===== src/rtl/eth_frame_filter.sv =====
// Receive-side Ethernet frame filter: strips preamble/header/FCS, forwards accepted
// payload bytes to the FIFO write port, checks CRC-32 and keeps saturating stats.
module eth_frame_filter #(
   parameter logic [47:0] LOCAL_MAC    = 48'h00_0A_35_00_01_02,
   parameter bit          ACCEPT_BCAST = 1'b1,
   parameter logic [15:0] ETHERTYPE    = 16'h0000,
   parameter int          CNT_W        = 16
) (
   input  logic             clk,
   input  logic             rst,
   input  logic [7:0]       rx_data,
   input  logic             rx_valid,
   input  logic             rx_dv,
   input  logic             fifo_full,
   output logic [7:0]       out_data,
   output logic             out_valid,
   output logic             frame_done,
   output logic             crc_ok,
   output logic [CNT_W-1:0] frame_count,
   output logic [CNT_W-1:0] drop_count
);

   typedef enum logic [2:0] {IDLE, PREAMBLE, HEADER, PAYLOAD, DROP} state_t;

   localparam logic [5:0][7:0] MAC_B   = LOCAL_MAC;
   localparam logic [31:0]     RESIDUE = 32'hDEBB20E3;

   state_t           state_q, state_d;
   logic             rx_dv_q;
   logic [31:0]      crc_q, crc_d;
   logic [3:0]       hcnt_q, hcnt_d;
   logic             mac_loc_q, mac_loc_d, mac_bc_q, mac_bc_d;
   logic [7:0]       et_hi_q, et_hi_d;
   logic [3:0][7:0]  dl_q, dl_d;
   logic [3:0]       dl_vld_q, dl_vld_d;
   logic [2:0]       pcnt_q, pcnt_d;
   logic [7:0]       out_data_q, out_data_d;
   logic             out_valid_q, out_valid_d;
   logic             frame_done_q, frame_done_d;
   logic             crc_ok_q, crc_ok_d;
   logic [CNT_W-1:0] frame_cnt_q, frame_cnt_d, drop_cnt_q, drop_cnt_d;
   logic             dv_rise, dv_fall;

   function automatic logic [31:0] crc_byte(input logic [31:0] c, input logic [7:0] b);
      logic [31:0] r;
      r = c ^ {24'h0, b};
      for (int i = 0; i < 8; i++) r = r[0] ? ((r >> 1) ^ 32'hEDB88320) : (r >> 1);
      return r;
   endfunction

   assign dv_rise = !rx_dv_q && rx_dv;
   assign dv_fall = rx_dv_q && !rx_dv;

   always_comb begin
      state_d      = state_q;
      crc_d        = crc_q;
      hcnt_d       = hcnt_q;
      mac_loc_d    = mac_loc_q;
      mac_bc_d     = mac_bc_q;
      et_hi_d      = et_hi_q;
      dl_d         = dl_q;
      dl_vld_d     = dl_vld_q;
      pcnt_d       = pcnt_q;
      out_data_d   = out_data_q;
      out_valid_d  = 1'b0;
      frame_done_d = 1'b0;
      crc_ok_d     = crc_ok_q;
      frame_cnt_d  = frame_cnt_q;
      drop_cnt_d   = drop_cnt_q;
      case (state_q)
         IDLE: if (dv_rise) state_d = PREAMBLE;
         PREAMBLE: if (rx_valid) begin
            if (rx_data == 8'hD5) begin
               state_d   = HEADER;
               hcnt_d    = 4'd0;
               crc_d     = 32'hFFFFFFFF;
               mac_loc_d = 1'b1;
               mac_bc_d  = 1'b1;
            end else if (rx_data != 8'h55) begin
               state_d = DROP;
            end
         end
         HEADER: if (rx_valid) begin
            crc_d  = crc_byte(crc_q, rx_data);
            hcnt_d = hcnt_q + 4'd1;
            if (hcnt_q < 4'd6) begin
               mac_loc_d = mac_loc_q && (rx_data == MAC_B[3'd5 - hcnt_q[2:0]]);
               mac_bc_d  = mac_bc_q && (rx_data == 8'hFF);
            end
            if (hcnt_q == 4'd5 && !(mac_loc_d || (ACCEPT_BCAST && mac_bc_d))) state_d = DROP;
            if (hcnt_q == 4'd12) et_hi_d = rx_data;
            if (hcnt_q == 4'd13) begin
               state_d  = (ETHERTYPE != 16'h0 && {et_hi_q, rx_data} != ETHERTYPE) ? DROP : PAYLOAD;
               pcnt_d   = 3'd0;
               dl_vld_d = 4'b0;
            end
         end
         PAYLOAD: if (rx_valid) begin
            crc_d    = crc_byte(crc_q, rx_data);
            if (pcnt_q != 3'd4) pcnt_d = pcnt_q + 3'd1;
            // Four-byte delay line: whatever is still inside at frame end is the FCS.
            dl_d     = {dl_q[2:0], rx_data};
            dl_vld_d = {dl_vld_q[2:0], 1'b1};
            if (dl_vld_q[3]) begin
               if (fifo_full) begin
                  if (drop_cnt_q != '1) drop_cnt_d = drop_cnt_q + 1'b1;
               end else begin
                  out_valid_d = 1'b1;
                  out_data_d  = dl_q[3];
               end
            end
         end
         DROP: ;
         default: state_d = IDLE;
      endcase
      // A byte arriving with the falling edge has already been folded in above.
      if (dv_fall && state_q != IDLE) begin
         state_d  = IDLE;
         dl_vld_d = 4'b0;
         if (state_q == PAYLOAD) begin
            frame_done_d = 1'b1;
            crc_ok_d     = (pcnt_d >= 3'd4) && (crc_d == RESIDUE);
            if (crc_ok_d && frame_cnt_q != '1) frame_cnt_d = frame_cnt_q + 1'b1;
         end
      end
   end

   always_ff @(posedge clk or posedge rst) begin
      if (rst) begin
         state_q      <= IDLE;
         // Held high so a frame already in progress at reset release is not mistaken for a new one.
         rx_dv_q      <= 1'b1;
         crc_q        <= 32'hFFFFFFFF;
         hcnt_q       <= 4'd0;
         mac_loc_q    <= 1'b0;
         mac_bc_q     <= 1'b0;
         et_hi_q      <= 8'h0;
         dl_q         <= '0;
         dl_vld_q     <= 4'b0;
         pcnt_q       <= 3'd0;
         out_data_q   <= 8'h0;
         out_valid_q  <= 1'b0;
         frame_done_q <= 1'b0;
         crc_ok_q     <= 1'b0;
         frame_cnt_q  <= '0;
         drop_cnt_q   <= '0;
      end else begin
         state_q      <= state_d;
         rx_dv_q      <= rx_dv;
         crc_q        <= crc_d;
         hcnt_q       <= hcnt_d;
         mac_loc_q    <= mac_loc_d;
         mac_bc_q     <= mac_bc_d;
         et_hi_q      <= et_hi_d;
         dl_q         <= dl_d;
         dl_vld_q     <= dl_vld_d;
         pcnt_q       <= pcnt_d;
         out_data_q   <= out_data_d;
         out_valid_q  <= out_valid_d;
         frame_done_q <= frame_done_d;
         crc_ok_q     <= crc_ok_d;
         frame_cnt_q  <= frame_cnt_d;
         drop_cnt_q   <= drop_cnt_d;
      end
   end

   assign out_data    = out_data_q;
   assign out_valid   = out_valid_q;
   assign frame_done  = frame_done_q;
   assign crc_ok      = crc_ok_q;
   assign frame_count = frame_cnt_q;
   assign drop_count  = drop_cnt_q;

endmodule


===== config.mk =====
export PLATFORM = asap7
export DESIGN_NAME = eth_frame_filter
export DESIGN_NICKNAME = d
export VERILOG_FILES = /design/src/rtl/eth_frame_filter.sv
export SDC_FILE = /design/constraint.sdc
export NUM_CORES = 1
export LEC_CHECK = 0
export BUFFER_PORTS_ARGS = -buffer_cell BUFx2_ASAP7_75t_R
export CAP_MARGIN = 20
export CORE_MARGIN = 1
export CORE_UTILIZATION = 55
export CORNER = TC
export CTS_CLUSTER_DIAMETER = 20
export DETAILED_ROUTE_END_ITERATION = 10
export GPL_ROUTABILITY_DRIVEN = 0
export PLACE_DENSITY = 0.84
export SLEW_MARGIN = 20
export SYNTH_ARGS = -nofsm -noshare
export SYNTH_HDL_FRONTEND = slang
export SYNTH_SLANG_ARGS = --single-unit
export TNS_END_PERCENT = 30

===== constraint.sdc =====
# times in ps, capacitances in fF
create_clock -name clk -period 630 [get_ports clk]
set_clock_uncertainty 20 [all_clocks]
set_input_delay 126 -clock clk [delete_from_list [all_inputs] [get_ports clk]]
set_output_delay 126 -clock clk [all_outputs]
set_load 1 [all_outputs]

===== asap7_excerpts/config.mk =====
# Some lines of asap7/config.mk
# The design's config.mk overrides what is set with ?=.
export DONT_USE_CELLS          = *x1p*_ASAP7* *xp*_ASAP7*
export DONT_USE_CELLS          += SDF* ICG*
export PLACE_DENSITY ?= 0.60
export MIN_ROUTING_LAYER       ?= M2
export MIN_CLK_ROUTING_LAYER   ?= M4
export MAX_ROUTING_LAYER       ?= M7

===== asap7_excerpts/tech.lef =====
# Some lines of asap7/lef/asap7_tech_1x_201209.lef
LAYER M1
  TYPE ROUTING ;
  DIRECTION VERTICAL ;
  PITCH 0.036 ;
  WIDTH 0.018 ;
END M1
LAYER M2
  TYPE ROUTING ;
  DIRECTION HORIZONTAL ;
  WIDTH 0.018 ;
  PITCH 0.045 0.036 ;
END M2
LAYER M3
  TYPE ROUTING ;
  DIRECTION VERTICAL ;
  PITCH 0.036 ;
  WIDTH 0.018 ;
END M3
LAYER M4
  TYPE ROUTING ;
  DIRECTION HORIZONTAL ;
  PITCH 0.048 ;
  WIDTH 0.024 ;
END M4
LAYER M5
  TYPE ROUTING ;
  DIRECTION VERTICAL ;
  PITCH 0.048 ;
  WIDTH 0.024 ;
END M5
LAYER M6
  TYPE ROUTING ;
  DIRECTION HORIZONTAL ;
  PITCH 0.064 ;
  WIDTH 0.032 ;
END M6
LAYER M7
  TYPE ROUTING ;
  DIRECTION VERTICAL ;
  PITCH 0.064 ;
  WIDTH 0.032 ;
  TYPE ROUTING ;
  DIRECTION VERTICAL ;
END M7
# Some lines of asap7/lef/asap7sc7p5t_28_R_1x_220121a.lef
SITE asap7sc7p5t
  CLASS CORE ;
  SIZE 0.054 BY 0.270 ;
END asap7sc7p5t

===== asap7_excerpts/setRC.tcl =====
# Some lines of asap7/setRC.tcl
# kohm/um and fF/um, for estimates until the routed wires are extracted.
set_layer_rc -layer M2 -resistance 4.62311E-02 -capacitance 1.84542E-01
set_layer_rc -layer M3 -resistance 3.63251E-02 -capacitance 1.53955E-01
set_layer_rc -layer M4 -resistance 2.03083E-02 -capacitance 1.89434E-01
set_layer_rc -layer M5 -resistance 1.93005E-02 -capacitance 1.71593E-01
set_layer_rc -layer M6 -resistance 1.18619E-02 -capacitance 1.76146E-01
set_layer_rc -layer M7 -resistance 1.25311E-02 -capacitance 1.47030E-01
set_wire_rc -signal -resistance 3.23151E-02 -capacitance 1.73323E-01
set_wire_rc -clock -resistance 5.13971E-02 -capacitance 1.44549E-01

===== asap7_excerpts/cells.lib =====
/* Excerpt of the cell library that the flow read, with its values unchanged. Cells: for some kinds
   of gate, the type with the most instances after synthesis of run 1. It also covers part of the
   worst setup path after layout of run 1. Some of that path's arcs have their delay table, with
   only the index points near the path's slews and loads. Of an arc's conditions, only those that
   set its delay on the path are kept. Units and nominal conditions, the same in each file, are
   given once. Other cells, attributes and tables are omitted. */
/* asap7/lib/NLDM/asap7sc7p5t_AO_RVT_TT_nldm_211120.lib.gz */
library (asap7sc7p5t_AO_RVT_TT_nldm_211120) {
  delay_model : table_lookup;
  capacitive_load_unit (1,ff);
  leakage_power_unit : "1pW";
  time_unit : "1ps";
  voltage_unit : "1V";
  nom_temperature : 25;
  nom_voltage : 0.7;
  operating_conditions (PVT_0P7V_25C) {
    process : 1;
    temperature : 25;
    voltage : 0.7;
  }
  lu_table_template (delay_template_7x7_x1) {
    variable_1 : input_net_transition;
    variable_2 : total_output_net_capacitance;
  }
  cell (AO32x1_ASAP7_75t_R) {
    area : 0.11664;
    pin (Y) {
      direction : output;
      function : "(A1 * A2 * A3) + (B1 * B2)";
      timing () {
        related_pin : "A3";
        timing_sense : positive_unate;
        timing_type : combinational;
        when : "(A1 * A2 * B1 * !B2)";
        cell_fall (delay_template_7x7_x1) {
          index_1 ("5, 10");
          index_2 ("1.44, 2.88");
          values ( \
            "33.2984, 38.9763", \
            "34.6926, 40.4249" \
          );
        }
      }
    }
    pin (A1) {
      direction : input;
      capacitance : 0.502399;
    }
    pin (A2) {
      direction : input;
      capacitance : 0.416872;
    }
    pin (A3) {
      direction : input;
      capacitance : 0.465327;
    }
    pin (B1) {
      direction : input;
      capacitance : 0.443051;
    }
    pin (B2) {
      direction : input;
      capacitance : 0.401133;
    }
  }
}
/* asap7/lib/NLDM/asap7sc7p5t_INVBUF_RVT_TT_nldm_220122.lib.gz */
library (asap7sc7p5t_INVBUF_RVT_TT_nldm_211120) {
  lu_table_template (delay_template_7x7_x1) {
    variable_1 : input_net_transition;
    variable_2 : total_output_net_capacitance;
  }
  cell (BUFx3_ASAP7_75t_R) {
    area : 0.08748;
    pin (Y) {
      direction : output;
      function : "A";
      timing () {
        related_pin : "A";
        timing_sense : positive_unate;
        timing_type : combinational;
        cell_fall (delay_template_7x7_x1) {
          index_1 ("40, 80");
          index_2 ("5.76, 11.52, 23.04");
          values ( \
            "34.4179, 41.1153, 53.6814", \
            "43.3931, 50.3196, 63.009" \
          );
        }
      }
    }
    pin (A) {
      direction : input;
      capacitance : 0.62959;
    }
  }
  cell (INVx1_ASAP7_75t_R) {
    area : 0.04374;
    leakage_power () {
      value : 51.1588;
    }
    pin (Y) {
      direction : output;
      function : "!A";
    }
    pin (A) {
      direction : input;
      capacitance : 0.619928;
    }
  }
}
/* asap7/lib/NLDM/asap7sc7p5t_OA_RVT_TT_nldm_211120.lib.gz */
library (asap7sc7p5t_OA_RVT_TT_nldm_211120) {
  lu_table_template (delay_template_7x7_x1) {
    variable_1 : input_net_transition;
    variable_2 : total_output_net_capacitance;
  }
  cell (OA21x2_ASAP7_75t_R) {
    area : 0.10206;
    pin (Y) {
      direction : output;
      function : "(A1 * B) + (A2 * B)";
      timing () {
        related_pin : "A2";
        timing_sense : positive_unate;
        timing_type : combinational;
        cell_fall (delay_template_7x7_x1) {
          index_1 ("10, 20, 40");
          index_2 ("1.44, 2.88, 5.76");
          values ( \
            "25.1128, 28.5773, 34.3032", \
            "28.2634, 31.7266, 37.4671", \
            "34.282, 37.7652, 43.53" \
          );
        }
      }
    }
    pin (A1) {
      direction : input;
      capacitance : 0.554684;
    }
    pin (A2) {
      direction : input;
      capacitance : 0.584891;
    }
    pin (B) {
      direction : input;
      capacitance : 0.572654;
    }
  }
}
/* asap7/lib/NLDM/asap7sc7p5t_SEQ_RVT_TT_nldm_220123.lib */
library (asap7sc7p5t_SEQ_RVT_TT_nldm_220123) {
  lu_table_template (delay_template_7x7) {
    variable_1 : input_net_transition;
    variable_2 : total_output_net_capacitance;
  }
  cell (DFFASRHQNx1_ASAP7_75t_R) {
    area : 0.37908;
    leakage_power () {
      value : 288.555;
    }
    pin (QN) {
      direction : output;
      function : "IQN";
      timing () {
        related_pin : "CLK";
        timing_sense : non_unate;
        timing_type : rising_edge;
        cell_rise (delay_template_7x7) {
          index_1 ("10, 20, 40");
          index_2 ("2.88, 5.76, 11.52, 23.04");
          values ( \
            "66.7304, 80.8384, 105.117, 151.12", \
            "70.0939, 84.197, 108.496, 154.343", \
            "75.668, 89.7751, 114.05, 160.054" \
          );
        }
      }
    }
    pin (CLK) {
      direction : input;
      capacitance : 0.462899;
    }
    pin (D) {
      direction : input;
      capacitance : 0.561679;
    }
    pin (RESETN) {
      direction : input;
      capacitance : 0.73979;
    }
    pin (SETN) {
      direction : input;
      capacitance : 1.07945;
    }
    ff (IQN,IQNN) {
      clear : "!SETN";
      clocked_on : "CLK";
      next_state : "!D";
      preset : "!RESETN";
    }
  }
}
/* asap7/lib/NLDM/asap7sc7p5t_SIMPLE_RVT_TT_nldm_211120.lib.gz */
library (asap7sc7p5t_SIMPLE_RVT_TT_nldm_211120) {
  lu_table_template (delay_template_7x7_x1) {
    variable_1 : input_net_transition;
    variable_2 : total_output_net_capacitance;
  }
  cell (AND5x1_ASAP7_75t_R) {
    area : 0.11664;
    pin (Y) {
      direction : output;
      function : "(A * B * C * D * E)";
      timing () {
        related_pin : "B";
        timing_sense : positive_unate;
        timing_type : combinational;
        cell_rise (delay_template_7x7_x1) {
          index_1 ("40, 80");
          index_2 ("5.76, 11.52");
          values ( \
            "64.9931, 88.5397", \
            "72.3526, 96.1181" \
          );
        }
      }
    }
    pin (A) {
      direction : input;
      capacitance : 0.515454;
    }
    pin (B) {
      direction : input;
      capacitance : 0.467662;
    }
    pin (C) {
      direction : input;
      capacitance : 0.466734;
    }
    pin (D) {
      direction : input;
      capacitance : 0.468173;
    }
    pin (E) {
      direction : input;
      capacitance : 0.505024;
    }
  }
  cell (NOR3x1_ASAP7_75t_R) {
    area : 0.16038;
    pin (Y) {
      direction : output;
      function : "(!A * !B * !C)";
      timing () {
        related_pin : "C";
        timing_sense : negative_unate;
        timing_type : combinational;
        cell_rise (delay_template_7x7_x1) {
          index_1 ("10, 20");
          index_2 ("0.72, 1.44, 2.88");
          values ( \
            "13.4877, 16.3987, 22.1315", \
            "15.7965, 18.8082, 24.5645" \
          );
        }
      }
    }
    pin (A) {
      direction : input;
      capacitance : 1.31584;
    }
    pin (B) {
      direction : input;
      capacitance : 1.27821;
    }
    pin (C) {
      direction : input;
      capacitance : 1.2352;
    }
  }
  cell (OR3x1_ASAP7_75t_R) {
    area : 0.08748;
    pin (Y) {
      direction : output;
      function : "(A) + (B) + (C)";
      timing () {
        related_pin : "A";
        timing_sense : positive_unate;
        timing_type : combinational;
        cell_fall (delay_template_7x7_x1) {
          index_1 ("10, 20, 40");
          index_2 ("1.44, 2.88, 5.76");
          values ( \
            "30.3813, 36.3023, 46.604", \
            "33.2429, 39.1567, 49.4658", \
            "38.7962, 44.7739, 55.0552" \
          );
        }
      }
    }
    pin (A) {
      direction : input;
      capacitance : 0.591509;
    }
    pin (B) {
      direction : input;
      capacitance : 0.553062;
    }
    pin (C) {
      direction : input;
      capacitance : 0.553348;
    }
  }
  cell (XNOR2x2_ASAP7_75t_R) {
    area : 0.16038;
    leakage_power () {
      value : 236.537;
    }
    pin (Y) {
      direction : output;
      function : "(A * B) + (!A * !B)";
    }
    pin (A) {
      direction : input;
      capacitance : 0.972655;
    }
    pin (B) {
      direction : input;
      capacitance : 0.940348;
    }
  }
}

Use of the excerpt's cells after synthesis of run 1.
Cells by type: DFFASRHQNx1 (count 124, area of all instances 47.006 um^2); INVx1 (count 82, area of all instances 3.587 um^2); XNOR2x2 (count 61, area of all instances 9.783 um^2); OA21x2 (count 33, area of all instances 3.368 um^2); OR3x1 (count 28, area of all instances 2.449 um^2); AND5x1 (count 9, area of all instances 1.050 um^2); BUFx3 (count 7, area of all instances 0.612 um^2); NOR3x1 (count 4, area of all instances 0.642 um^2); AO32x1 (count 1, area of all instances 0.117 um^2); types not in the excerpt (28) (count 334, area of all instances 35.079 um^2); all cells (count 683, area of all instances 103.693 um^2).

Slew, load and delay along the final worst setup path of run 1. Extracted parasitics: loads include the wires, and delays are computed at the effective capacitance, not at the whole load.

Path type: register to register. Launch clock arrival: 84.3 ps.

Arc by arc: DFFASRHQNx1 (timing arc CLK to QN, transitions rise to rise, input wire delay 0.0 ps, input transition 14.5 ps, load 9.84 fF, cell delay 98.9 ps); INVx1 (timing arc A to Y, transitions rise to fall, input wire delay 1.1 ps, input transition 101.9 ps, load 5.28 fF, cell delay 48.8 ps); BUFx3 (timing arc A to Y, transitions fall to fall, input wire delay 0.2 ps, input transition 59.8 ps, load 19.22 fF, cell delay 49.0 ps); AND4x1 (timing arc A to Y, transitions fall to fall, input wire delay 1.7 ps, input transition 55.5 ps, load 0.51 fF, cell delay 25.5 ps); AO32x1 (timing arc A3 to Y, transitions fall to fall, input wire delay 0.0 ps, input transition 8.2 ps, load 1.98 fF, cell delay 36.3 ps); OA21x2 (timing arc A2 to Y, transitions fall to fall, input wire delay 0.1 ps, input transition 20.6 ps, load 1.91 fF, cell delay 29.5 ps); OR3x1 (timing arc A to Y, transitions fall to fall, input wire delay 0.3 ps, input transition 13.3 ps, load 1.68 fF, cell delay 32.2 ps); NOR3x1 (timing arc C to Y, transitions fall to rise, input wire delay 0.3 ps, input transition 18.9 ps, load 0.63 fF, cell delay 15.2 ps); AND4x2 (timing arc B to Y, transitions rise to rise, input wire delay 0.0 ps, input transition 14.8 ps, load 12.20 fF, cell delay 61.2 ps); AND5x1 (timing arc B to Y, transitions rise to rise, input wire delay 4.7 ps, input transition 68.4 ps, load 1.20 fF, cell delay 51.4 ps); XNOR2x2 (timing arc B to Y, transitions rise to rise, input wire delay 0.2 ps, input transition 21.5 ps, load 0.63 fF, cell delay 25.5 ps).

Data arrival time: 566.6 ps. Data required time: 673.6 ps. Setup slack: 107.0 ps.

==> impl_metrics.py, run 1 <==
metrics = {
    "status": {
        "status": "finished clean",
    },
    "pwr": {
        "powerDensity_nw_per_um2": 4980,
        "p_sw_w": 0.000188,
        "pwr-share-clk_pct": 39.6,
        "p_int_w": 0.000409,
        "netSwitchingFraction_pct": 31.5,
        "p_seq_share_pct": 34.1,
        "pwr-share-comb_pct": 26.3,
        "ir_worst_vdd_mv": 1.78,
        "p_leak_nw": 99.4,
    },
    "worst_setup_path": {
        "r2r_cells": 10,
        "critPathSlowestCell": "DFFASRHQNx1",
        "path_buf_inv": 2,
        "cp-endpoint": "frame_count[10]",
        "worstSetupPathType": "register to register",
        "cpPeakStageDelay_ps": 99,
        "cp_max_fo": 27,
        "critPathLaunchType": "register",
        "required_ps": 674,
        "worstSetupEndpointType": "register",
        "path_cells": "INVx1, BUFx3, AND4x1, AO32x1, OA21x2, OR3x1, NOR3x1, AND4x2, AND5x1, XNOR2x2",
        "r2r_slack_ps": 107,
        "arrival_ps": 567,
        "path_depth": 10,
        "r2r-start": "state_q[0]",
        "crit_family": "simple AND/OR/NAND/NOR gates",
        "rr_endpoint": "frame_count[10]",
        "startpoint": "state_q[0]",
    },
    "detailed_routing": {
        "routed_wl_um": 1860,
        "first_pass_iters": 4,
        "vias_per_cell": 6.94,
        "drt_iter0_drc": 185,
        "final_antenna_net_count": 0,
        "wire_per_inst_um": 1.91,
        "routed-via-count": 6742,
        "drc": 0,
    },
    "placed_design": {
        "place_ws_ps": 67.4,
        "hpwl_um": 1310,
        "portBuffers": 55,
        "place_inst": 939,
    },
    "sta": {
        "max_freq_mhz": 1910,
        "finalHoldViolCount": 0,
        "min_period_ps": 523,
        "relSlewSlack_pct": 52.4,
        "fin_tns_setup_ps": 0,
        "worst_slack_ps": 107,
        "worst_pin_slew_ps": 152,
        "holdWs_ps": 28.9,
        "setup_violations": 0,
        "slew_viol_final": 0,
        "timing.final.crit_share_pct": 83.0,
        "rsz0062_at_grt": "false",
    },
    "cts": {
        "cts_tree": "built",
        "ctsResizeCount": 0,
        "clk_latency_ps": 84,
        "path_clk_slew_ps": 15,
        "cts_root_buffer": "BUFx4",
        "cts_setup_buffers": 0,
        "clock-sinks": 124,
        "h-tree-depth": 4,
        "cts_buffers": 17,
        "cts_hold_buf": 0,
        "clockBufferDepth": 2,
    },
    "die": {
        "ios": 56,
        "die-width_um": 15.7,
        "initial_core_util_pct": 56.2,
        "core_sq_um": 184,
        "die-area_sq_um": 247,
        "num_rows": 50,
        "die_h_um": 15.7,
    },
    "grt": {
        "grt_use_m4_pct": 2.09,
        "grt_max_degree": 91,
        "use_m2_pct": 21.9,
        "grt.total_usage_pct": 9.41,
        "grt_pass1_wl_um": 3020,
        "use_m3_pct": 19.3,
        "grt_most_used_layer": "M2",
        "grt_overflow": 0,
        "grt_pass1_vias": 6168,
    },
    "final_layout": {
        "areaGrowthSynthToFinish_pct": 15.8,
        "drive_above_1_share_pct": 28.7,
        "stdcell_count": 972,
        "nNetsFinal": 873,
        "antennaDiodeCount": 0,
        "fillers": 890,
    },
    "logic_synthesis": {
        "netlist_instances": 683,
        "synth_seq_cells": 124,
        "async_reset_ff_share_pct": 100,
        "ys.flop_type": "DFFASRHQNx1",
        "ys_types": 37,
        "yosysSeqAreaShare_pct": 45.3,
        "synth_warnings": 1,
        "syn_area_per_cell_sq_um": 0.152,
        "syn_area_sq_um": 104,
    },
    "run": {
        "drv_cap": 0,
    },
    "hold_path": {
        "hold_class": "input port to register",
    },
}
-- flip-flops by register name, indices dropped and copies added, names as in the netlist, 4 cells and up --
| register | flops |
|---|---|
| crc_q | 32 |
| hcnt_q | 4 |
| drop_count | 16 |
| dl_q | 32 |
| out_data | 8 |
| frame_count | 16 |
| dl_vld_q | 4 |
-- per-stage QoR --
stage	instance area [sq um]	power [W]	util, %
4_1_cts	119	0.000597	64.7
3_5_place_dp	114	0.000363	62.1
3_3_place_gp	114	0.000362	62.1
6_report	120	0.000598	65.1
5_1_grt	120	0.000614	65.1
2_1_floorplan	109	0.000349	-
-- cell usage in the layout (no fill, tap or decap), types with 4 or more instances in the layout --
cell           n
AND3x1        49
INVx1         81
NOR3x1         4
BUFx3         10
INVx4          6
NOR2x1        22
AOI21x1       35
TIEHIx1      124
BUFx10        18
BUFx2         57
OR5x1          7
INVx3          4
OA211x2        7
AND4x1        20
AND2x2        18
AO21x1        26
OR3x1         28
XOR2x2        15
NAND2x1       36
OR4x1         11
OA21x2        33
OR2x2          8
DFFASRHQNx1  124
XNOR2x1       23
OAI21x1       13
XNOR2x2       61
AND5x1         9
-- cell families after synthesis --
kind of cell | Yosys count | synth area share [%]
flops | 124 | 45.3
buf+inv | 116 | 6.03
fa+ha+maj | 1 | 0.127
compound gates | 123 | 12.8
xor+xnor | 99 | 15.6
other cells | 1 | 0.0422
simple gates | 219 | 20.0
-- synth_stat cells (9+ instances only) --
library cell / instances / area (sq um)
AND2x2: 18 / 1.57
AND5x1: 9 / 1.05
AOI21x1: 35 / 4.08
OAI21x1: 13 / 1.52
XNOR2x2: 61 / 9.78
BUFx2: 25 / 1.82
DFFASRHQNx1: 124 / 47.0
NAND2x1: 36 / 3.15
OR3x1: 28 / 2.45
INVx1: 82 / 3.59
XOR2x2: 15 / 2.41
OR4x1: 11 / 1.12
AO21x1: 26 / 2.27
AND4x1: 20 / 2.04
AND3x1: 49 / 4.29
XNOR2x1: 23 / 4.02
OA21x2: 33 / 3.37
NOR2x1: 22 / 1.92
-- power by group through the flow --
stage	Clock [W]	Combinational [W]	Sequential [W]
floorplan	0	0.000144	0.000205
global placement	0	0.000154	0.000208
global route	0.000245	0.000164	0.000204
detailed placement	0	0.000155	0.000208
finish	0.000237	0.000157	0.000204
CTS	0.000238	0.000155	0.000204
-- layer usage --
metal | vias up | share of wire (%) | routed length [um]
M1 | 2476 | - | -
M6 | 0 | 0 | 0
M4 | 61 | 9.8 | 182
M3 | 420 | 52 | 962
M5 | 0 | 3.3 | 62
M7 | - | 0 | 0
M2 | 3785 | 35 | 648
-- layout make-up --
| type | count | area [sq um] | area share, % |
|---|---|---|---|
| Timing Repair Buffer | 68 | 5.79 | 4.82 |
| Inverter | 83 | 3.72 | 3.10 |
| Multi-Input combinational cell | 442 | 50.4 | 42.0 |
| Tap cell | 100 | 2.92 | 2.43 |
| Clock inverter | 9 | 0.744 | 0.619 |
| Tie cell | 124 | 5.42 | 4.52 |
| Clock buffer | 22 | 4.10 | 3.41 |
| Sequential cell | 124 | 47.0 | 39.1 |
-- worst reg2reg max path: stages (launching register included) --
cell and delay [ps]:
DFFASRHQNx1 99, INVx1 50, BUFx3 49, AND4x1 27, AO32x1 36, OA21x2 30, OR3x1 33, NOR3x1 15
AND4x2 61, AND5x1 56, XNOR2x2 26
-- worst min path at each step --
stage          startpoint  slack [ps]  cells after the start        to
4_1_cts             rx_dv          27                      1   rx_dv_q
2_1_floorplan    dl_q[16]          35                      1  dl_q[16]
6_report            rx_dv          29                      1   rx_dv_q
3_3_place_gp     dl_q[17]          37                      1  dl_q[17]
3_5_place_dp      dl_q[8]          38                      1   dl_q[8]
5_1_grt             rx_dv          26                      1   rx_dv_q
(Power assumes the default switching activity.)
==> run 2: changes to the inputs <==
- clock period: 630 -> 470 ps (I/O delays scaled with it)
==> run 2 against run 1 <==
  * Global-route usage increased by 0.46 points
  * Via count increased by 5.2%
  * Hold slack got worse by 23 ps
  * Utilization increased by 4.4 points
==> impl_metrics.py, run 2 (same netlist as run 1, synthesis figures left out) <==
metrics = {
    "sta": {
        "min_period_ps": 466,
        "finalHoldViolCount": 0,
        "holdWs_ps": 5.89,
        "worst_pin_slew_ps": 155,
        "slew_viol_final": 0,
        "setup_violations": 0,
        "timing.final.crit_share_pct": 99.2,
        "max_freq_mhz": 2140,
        "rsz0062_at_grt": "false",
        "relSlewSlack_pct": 51.7,
    },
    "final_layout": {
        "nNetsFinal": 956,
        "drive_above_1_share_pct": 34.8,
        "final_util_pct": 69.5,
        "final_area_sq_um": 128,
        "antennaDiodeCount": 0,
        "final_cell_mix": "DFFASRHQNx1 (124), TIEHIx1 (124), BUFx3 (85), INVx1 (81), XNOR2x2 (61)",
        "areaGrowthSynthToFinish_pct": 23.6,
        "reg_top3": "crc_q x32, dl_q x32",
        "fillers": 905,
    },
    "hold_path": {
        "hold_class": "input port to async pin",
    },
    "worst_setup_path": {
        "critPathLaunchType": "register",
        "required_ps": 513,
        "critPathSlowestCell": "DFFASRHQNx1",
        "crit_top_cell": "XNOR2x2",
        "rr_endpoint": "frame_count[6]",
        "r2r_cells": 9,
        "path_cells": "XNOR2x2, XNOR2x2, XNOR2x2, XNOR2x2, AO21x1, AND4x1, AND4x2, AND5x1, XNOR2x2",
        "r2r_slack_ps": 4,
        "cp_max_fo": 9,
        "worstSetupPathType": "register to register",
        "worstSetupEndpointType": "register",
        "arrival_ps": 510,
        "r2r-start": "crc_q[3]",
        "cpPeakStageDelay_ps": 66,
    },
    "grt": {
        "grt.total_usage_pct": 9.87,
        "grt_pass1_vias": 6562,
        "grt_overflow": 0,
        "grt_max_degree": 81,
        "grt_pass1_wl_um": 3170,
    },
    "cts": {
        "path_clk_slew_ps": 16,
        "h-tree-depth": 4,
        "clock-sinks": 124,
        "cts_root_buffer": "BUFx4",
        "cts_tree": "built",
        "clk_latency_ps": 85,
        "clockBufferDepth": 2,
        "cts_buffers": 17,
    },
    "detailed_routing": {
        "wire_per_inst_um": 1.89,
        "first_pass_iters": 4,
        "vias_per_cell": 6.72,
        "drt_iter0_drc": 189,
        "drc": 0,
        "final_antenna_net_count": 0,
        "routed-via-count": 7093,
        "routed_wl_um": 1990,
    },
    "die": {
        "initial_core_util_pct": 56.2,
        "ios": 56,
        "num_rows": 50,
        "die-area_sq_um": 247,
        "core_sq_um": 184,
        "die_h_um": 15.7,
        "die-width_um": 15.7,
    },
    "status": {
        "status": "finished clean",
    },
    "pwr": {
        "powerDensity_nw_per_um2": 6600,
        "pwr-share-comb_pct": 29.3,
        "ir_worst_vdd_mv": 3.06,
        "p_sw_w": 0.000269,
        "p_seq_share_pct": 31.8,
        "p_int_w": 0.000576,
        "p_leak_nw": 113,
        "netSwitchingFraction_pct": 31.8,
        "pwr-share-clk_pct": 38.9,
    },
    "run": {
        "drv_cap": 0,
    },
    "placed_design": {
        "hpwl_um": 1410,
        "post_dp_cell_area_sq_um": 122,
        "portBuffers": 55,
    },
}
[run 2: cell types whose count changed in the layout (fill, tap and decap cells not counted), sizes merged]
cell / before / now
CKINVDC: 0 / 1
AND4: 23 / 25
INV: 92 / 93
BUF: 90 / 170
[run 2: worst max-delay path: cells and delay by family (launching register included)]
family | cells | cell delay [ps]
xor+xnor | 5 | 189
simple gates | 3 | 142
flops | 1 | 66
compound gates | 1 | 25
[run 2: worst max-delay path by stage]
stage | from | end | slack (ps) | depth (start not counted)
after global routing | frame_count[3] | frame_count[10] | 0.6 | 8
after CTS | crc_q[0] | frame_count[6] | 2 | 9
after global placement | rx_data[3] | frame_count[14] | -36 | 10
final | crc_q[3] | frame_count[6] | 4 | 9
after detailed placement | rx_data[3] | frame_count[7] | -36 | 10
after floorplan | rx_data[4] | frame_count[2] | -16 | 11
[run 2: timing repair]
item,4_1_cts,5_1_grt
gates cloned,0,2
endpoints found under the setup margin,1,14
pin swaps,1,1
setup buffers,0,1
hold buffers,1,1
hold endpoints to repair,1,3
resized for setup,0,1
[run 2: area by class of cell]
type | instances | area (sq um) | area share (%)
sequential | 124 | 47.0 | 36.7
timing repair buffer | 149 | 13.2 | 10.3
multi-input combinational | 444 | 50.6 | 39.5
clock inverter | 11 | 1.21 | 0.944
tap | 100 | 2.92 | 2.28
inverter | 83 | 3.72 | 2.90
tie | 124 | 5.42 | 4.23
clock buffer | 21 | 4.10 | 3.20
[run 2: per-layer routing]
layer	part of all wire [%]	wire length, um	vias to the layer above	global-route usage (%)
M1	-	-	2648	-
M2	34	682	3994	22.1
M3	55	1090	397	21.3
M4	8.2	163	54	2.17
M5	2.6	52	0	2.59
M6	0	0	0	0
M7	0	0	-	0
[run 2: stage by stage]
| step | setup TNS [ps] | std cells | worst slack (ps) | power [W] |
|---|---|---|---|---|
| 2_1_floorplan | -137 | 806 | -16.4 | 0.000467 |
| 3_3_place_gp | -510 | 1017 | -35.9 | 0.000514 |
| 3_5_place_dp | -517 | 1017 | -35.8 | 0.000515 |
| 4_1_cts | 0 | 1050 | 2.21 | 0.000843 |
| 5_1_grt | 0 | 1056 | 0.586 | 0.000869 |
| 6_report | 0 | 1056 | 3.68 | 0.000846 |
[run 2: power groups by stage]
stage / combinational, W / clock [W] / sequential [W]
2_1_floorplan: 0.000193 / 0 / 0.000275
3_3_place_gp: 0.000239 / 0 / 0.000275
3_5_place_dp: 0.000241 / 0 / 0.000275
4_1_cts: 0.000243 / 0.000331 / 0.000269
5_1_grt: 0.000257 / 0.000343 / 0.000269
6_report: 0.000248 / 0.000329 / 0.000269
==> run 3: changes to the inputs <==
- CORE_MARGIN: 1 -> 2
- CORE_UTILIZATION: 55 -> 50
- PLACE_DENSITY: 0.84 -> 0.79
==> run 3 against run 2 <==
  * Fmax up 0.83%
  * Clock power is 4% higher
  * Design area is 0.39% higher
  * Combinational power about the same
  * Non-clock buffer count increased by 1
  * Count of clock-buffer cells in the layout grew 1
  * Critical path type unchanged
==> impl_metrics.py, run 3 (same netlist as run 1, synthesis figures left out) <==
metrics = {
    "die": {
        "ios": 56,
        "num_rows": 52,
        "initial_core_util_pct": 51.6,
        "die-width_um": 18.4,
        "die_h_um": 18.4,
        "core_sq_um": 201,
        "die-area_sq_um": 339,
    },
    "final_layout": {
        "final_cell_mix": "DFFASRHQNx1 (124), TIEHIx1 (124), BUFx3 (84), INVx1 (81), XNOR2x2 (61)",
        "drive_above_1_share_pct": 35.0,
        "reg_top3": "crc_q x32, dl_q x32",
        "final_util_pct": 64.0,
        "nNetsFinal": 957,
        "areaGrowthSynthToFinish_pct": 24.1,
        "antennaDiodeCount": 0,
    },
    "worst_setup_path": {
        "required_ps": 513,
        "crit_top_cell": "XNOR2x2",
        "r2r_slack_ps": 8,
        "cpPeakStageDelay_ps": 63,
        "critPathLaunchType": "register",
        "rr_endpoint": "frame_count[3]",
        "r2r-start": "crc_q[5]",
        "r2r_cells": 9,
        "arrival_ps": 505,
        "cp_max_fo": 9,
        "path_cells": "XNOR2x2, XOR2x2, XNOR2x1, XNOR2x2, NAND2x1, AND4x1, AND4x2, AND5x1, XNOR2x2",
        "worstSetupEndpointType": "register",
        "worstSetupPathType": "register to register",
        "critPathSlowestCell": "DFFASRHQNx1",
    },
    "status": {
        "status": "finished clean",
    },
    "placed_design": {
        "portBuffers": 55,
        "hpwl_um": 1450,
        "place_ws_ps": -36.1,
    },
    "detailed_routing": {
        "wire_per_inst_um": 1.90,
        "final_antenna_net_count": 0,
        "routed-via-count": 6982,
        "drc": 0,
        "drt_iter0_drc": 130,
        "first_pass_iters": 3,
        "routed_wl_um": 2020,
        "vias_per_cell": 6.58,
    },
    "grt": {
        "grt_pass1_vias": 6376,
        "grt_overflow": 0,
        "grt_pass1_wl_um": 3180,
        "grt_max_degree": 85,
        "grt.total_usage_pct": 7.08,
    },
    "sta": {
        "relSlewSlack_pct": 54.4,
        "max_freq_mhz": 2160,
        "holdWs_ps": 13.0,
        "fin_tns_setup_ps": 0,
        "min_period_ps": 462,
        "slew_viol_final": 0,
        "setup_violations": 0,
        "worst_pin_slew_ps": 146,
        "timing.final.crit_share_pct": 98.4,
        "rsz0062_at_grt": "false",
        "worst_slack_ps": 7.52,
        "finalHoldViolCount": 0,
    },
    "cts": {
        "cts_root_buffer": "BUFx4",
        "cts_setup_buffers": 0,
        "clk_latency_ps": 85,
        "h-tree-depth": 4,
        "cts_buffers": 17,
        "clock-sinks": 124,
        "cts_tree": "built",
        "clockBufferDepth": 2,
        "path_clk_slew_ps": 16,
    },
    "hold_path": {
        "hold_class": "input port to async pin",
    },
    "run": {
        "drv_cap": 0,
    },
    "pwr": {
        "ir_worst_vdd_mv": 2.72,
        "powerDensity_nw_per_um2": 6650,
        "p_leak_nw": 114,
        "p_total_w": 0.000856,
    },
}
run 3: changes by cell type in the layout (fill, tap and decap cells not counted):
| cell | previous run | this run |
|---|---|---|
| INVx5 | 2 | 3 |
| BUFx6f | 5 | 7 |
| INVx4 | 6 | 4 |
| BUFx8 | 3 | 2 |
| BUFx3 | 85 | 84 |
| OR3x1 | 28 | 27 |
| OR3x2 | 0 | 1 |
| BUFx10 | 17 | 19 |
run 3: what timing repair did:
item,in CTS,in global routing
endpoints found under the hold margin,1,13
hold buffers,1,1
gates resized for setup,0,2
setup endpoints to repair,0,15
run 3: critical path: cells and delay by family (launching register included):
family           cells  cell delay [ps]
XOR/XNOR             5              198
AND/OR/NAND/NOR      4              155
flip-flops           1               63
run 3: worst max path at each step:
| stage | startpoint | to | slack [ps] | cells past startpoint |
|---|---|---|---|---|
| floorplan | rx_data[4] | frame_count[2] | -16 | 11 |
| global placement | rx_data[5] | frame_count[14] | -31 | 10 |
| detailed placement | rx_data[5] | frame_count[14] | -36 | 10 |
| CTS | crc_q[0] | frame_count[3] | 4 | 9 |
| global route | crc_q[6] | frame_count[3] | 0.5 | 10 |
| finish | crc_q[5] | frame_count[3] | 8 | 9 |
run 3: layout make-up:
class                   count  area [sq um]
clock buffers              22          4.33
clock inverters            10          1.14
repair buffers            150          13.4
flip-flops and latches    124          47.0
tie cells                 124          5.42
multi-input cells         444          50.6
inverters                  83          3.72
well taps                 104          3.03
fillers                  1041          72.2
run 3: power breakdown:
part	internal, W	switching [W]	leakage (nW)	total, W
sequential	0.000260	0.00000953	23.4	0.000269
combinational	0.000127	0.000118	82.9	0.000245
clock	0.000200	0.000141	7.54	0.000341
run 3: per-layer routing:
| metal | global-route usage (%) | wire, um | part of all wire (%) |
|---|---|---|---|
| M7 | 0 | 0 | 0 |
| M6 | 0 | 0 | 0 |
| M5 | 1.79 | 56 | 2.8 |
| M4 | 1.98 | 164 | 8.1 |
| M3 | 15.1 | 1090 | 54 |
| M2 | 15.5 | 711 | 35 |
run 3: metrics by stage:
| step | area, sq um | instances |
|---|---|---|
| 2_1_floorplan | 109 | 806 |
| 3_5_place_dp | 122 | 1023 |
| 3_3_place_gp | 122 | 1023 |
| 4_1_cts | 127 | 1056 |
| 6_report | 129 | 1061 |
| 5_1_grt | 129 | 1061 |
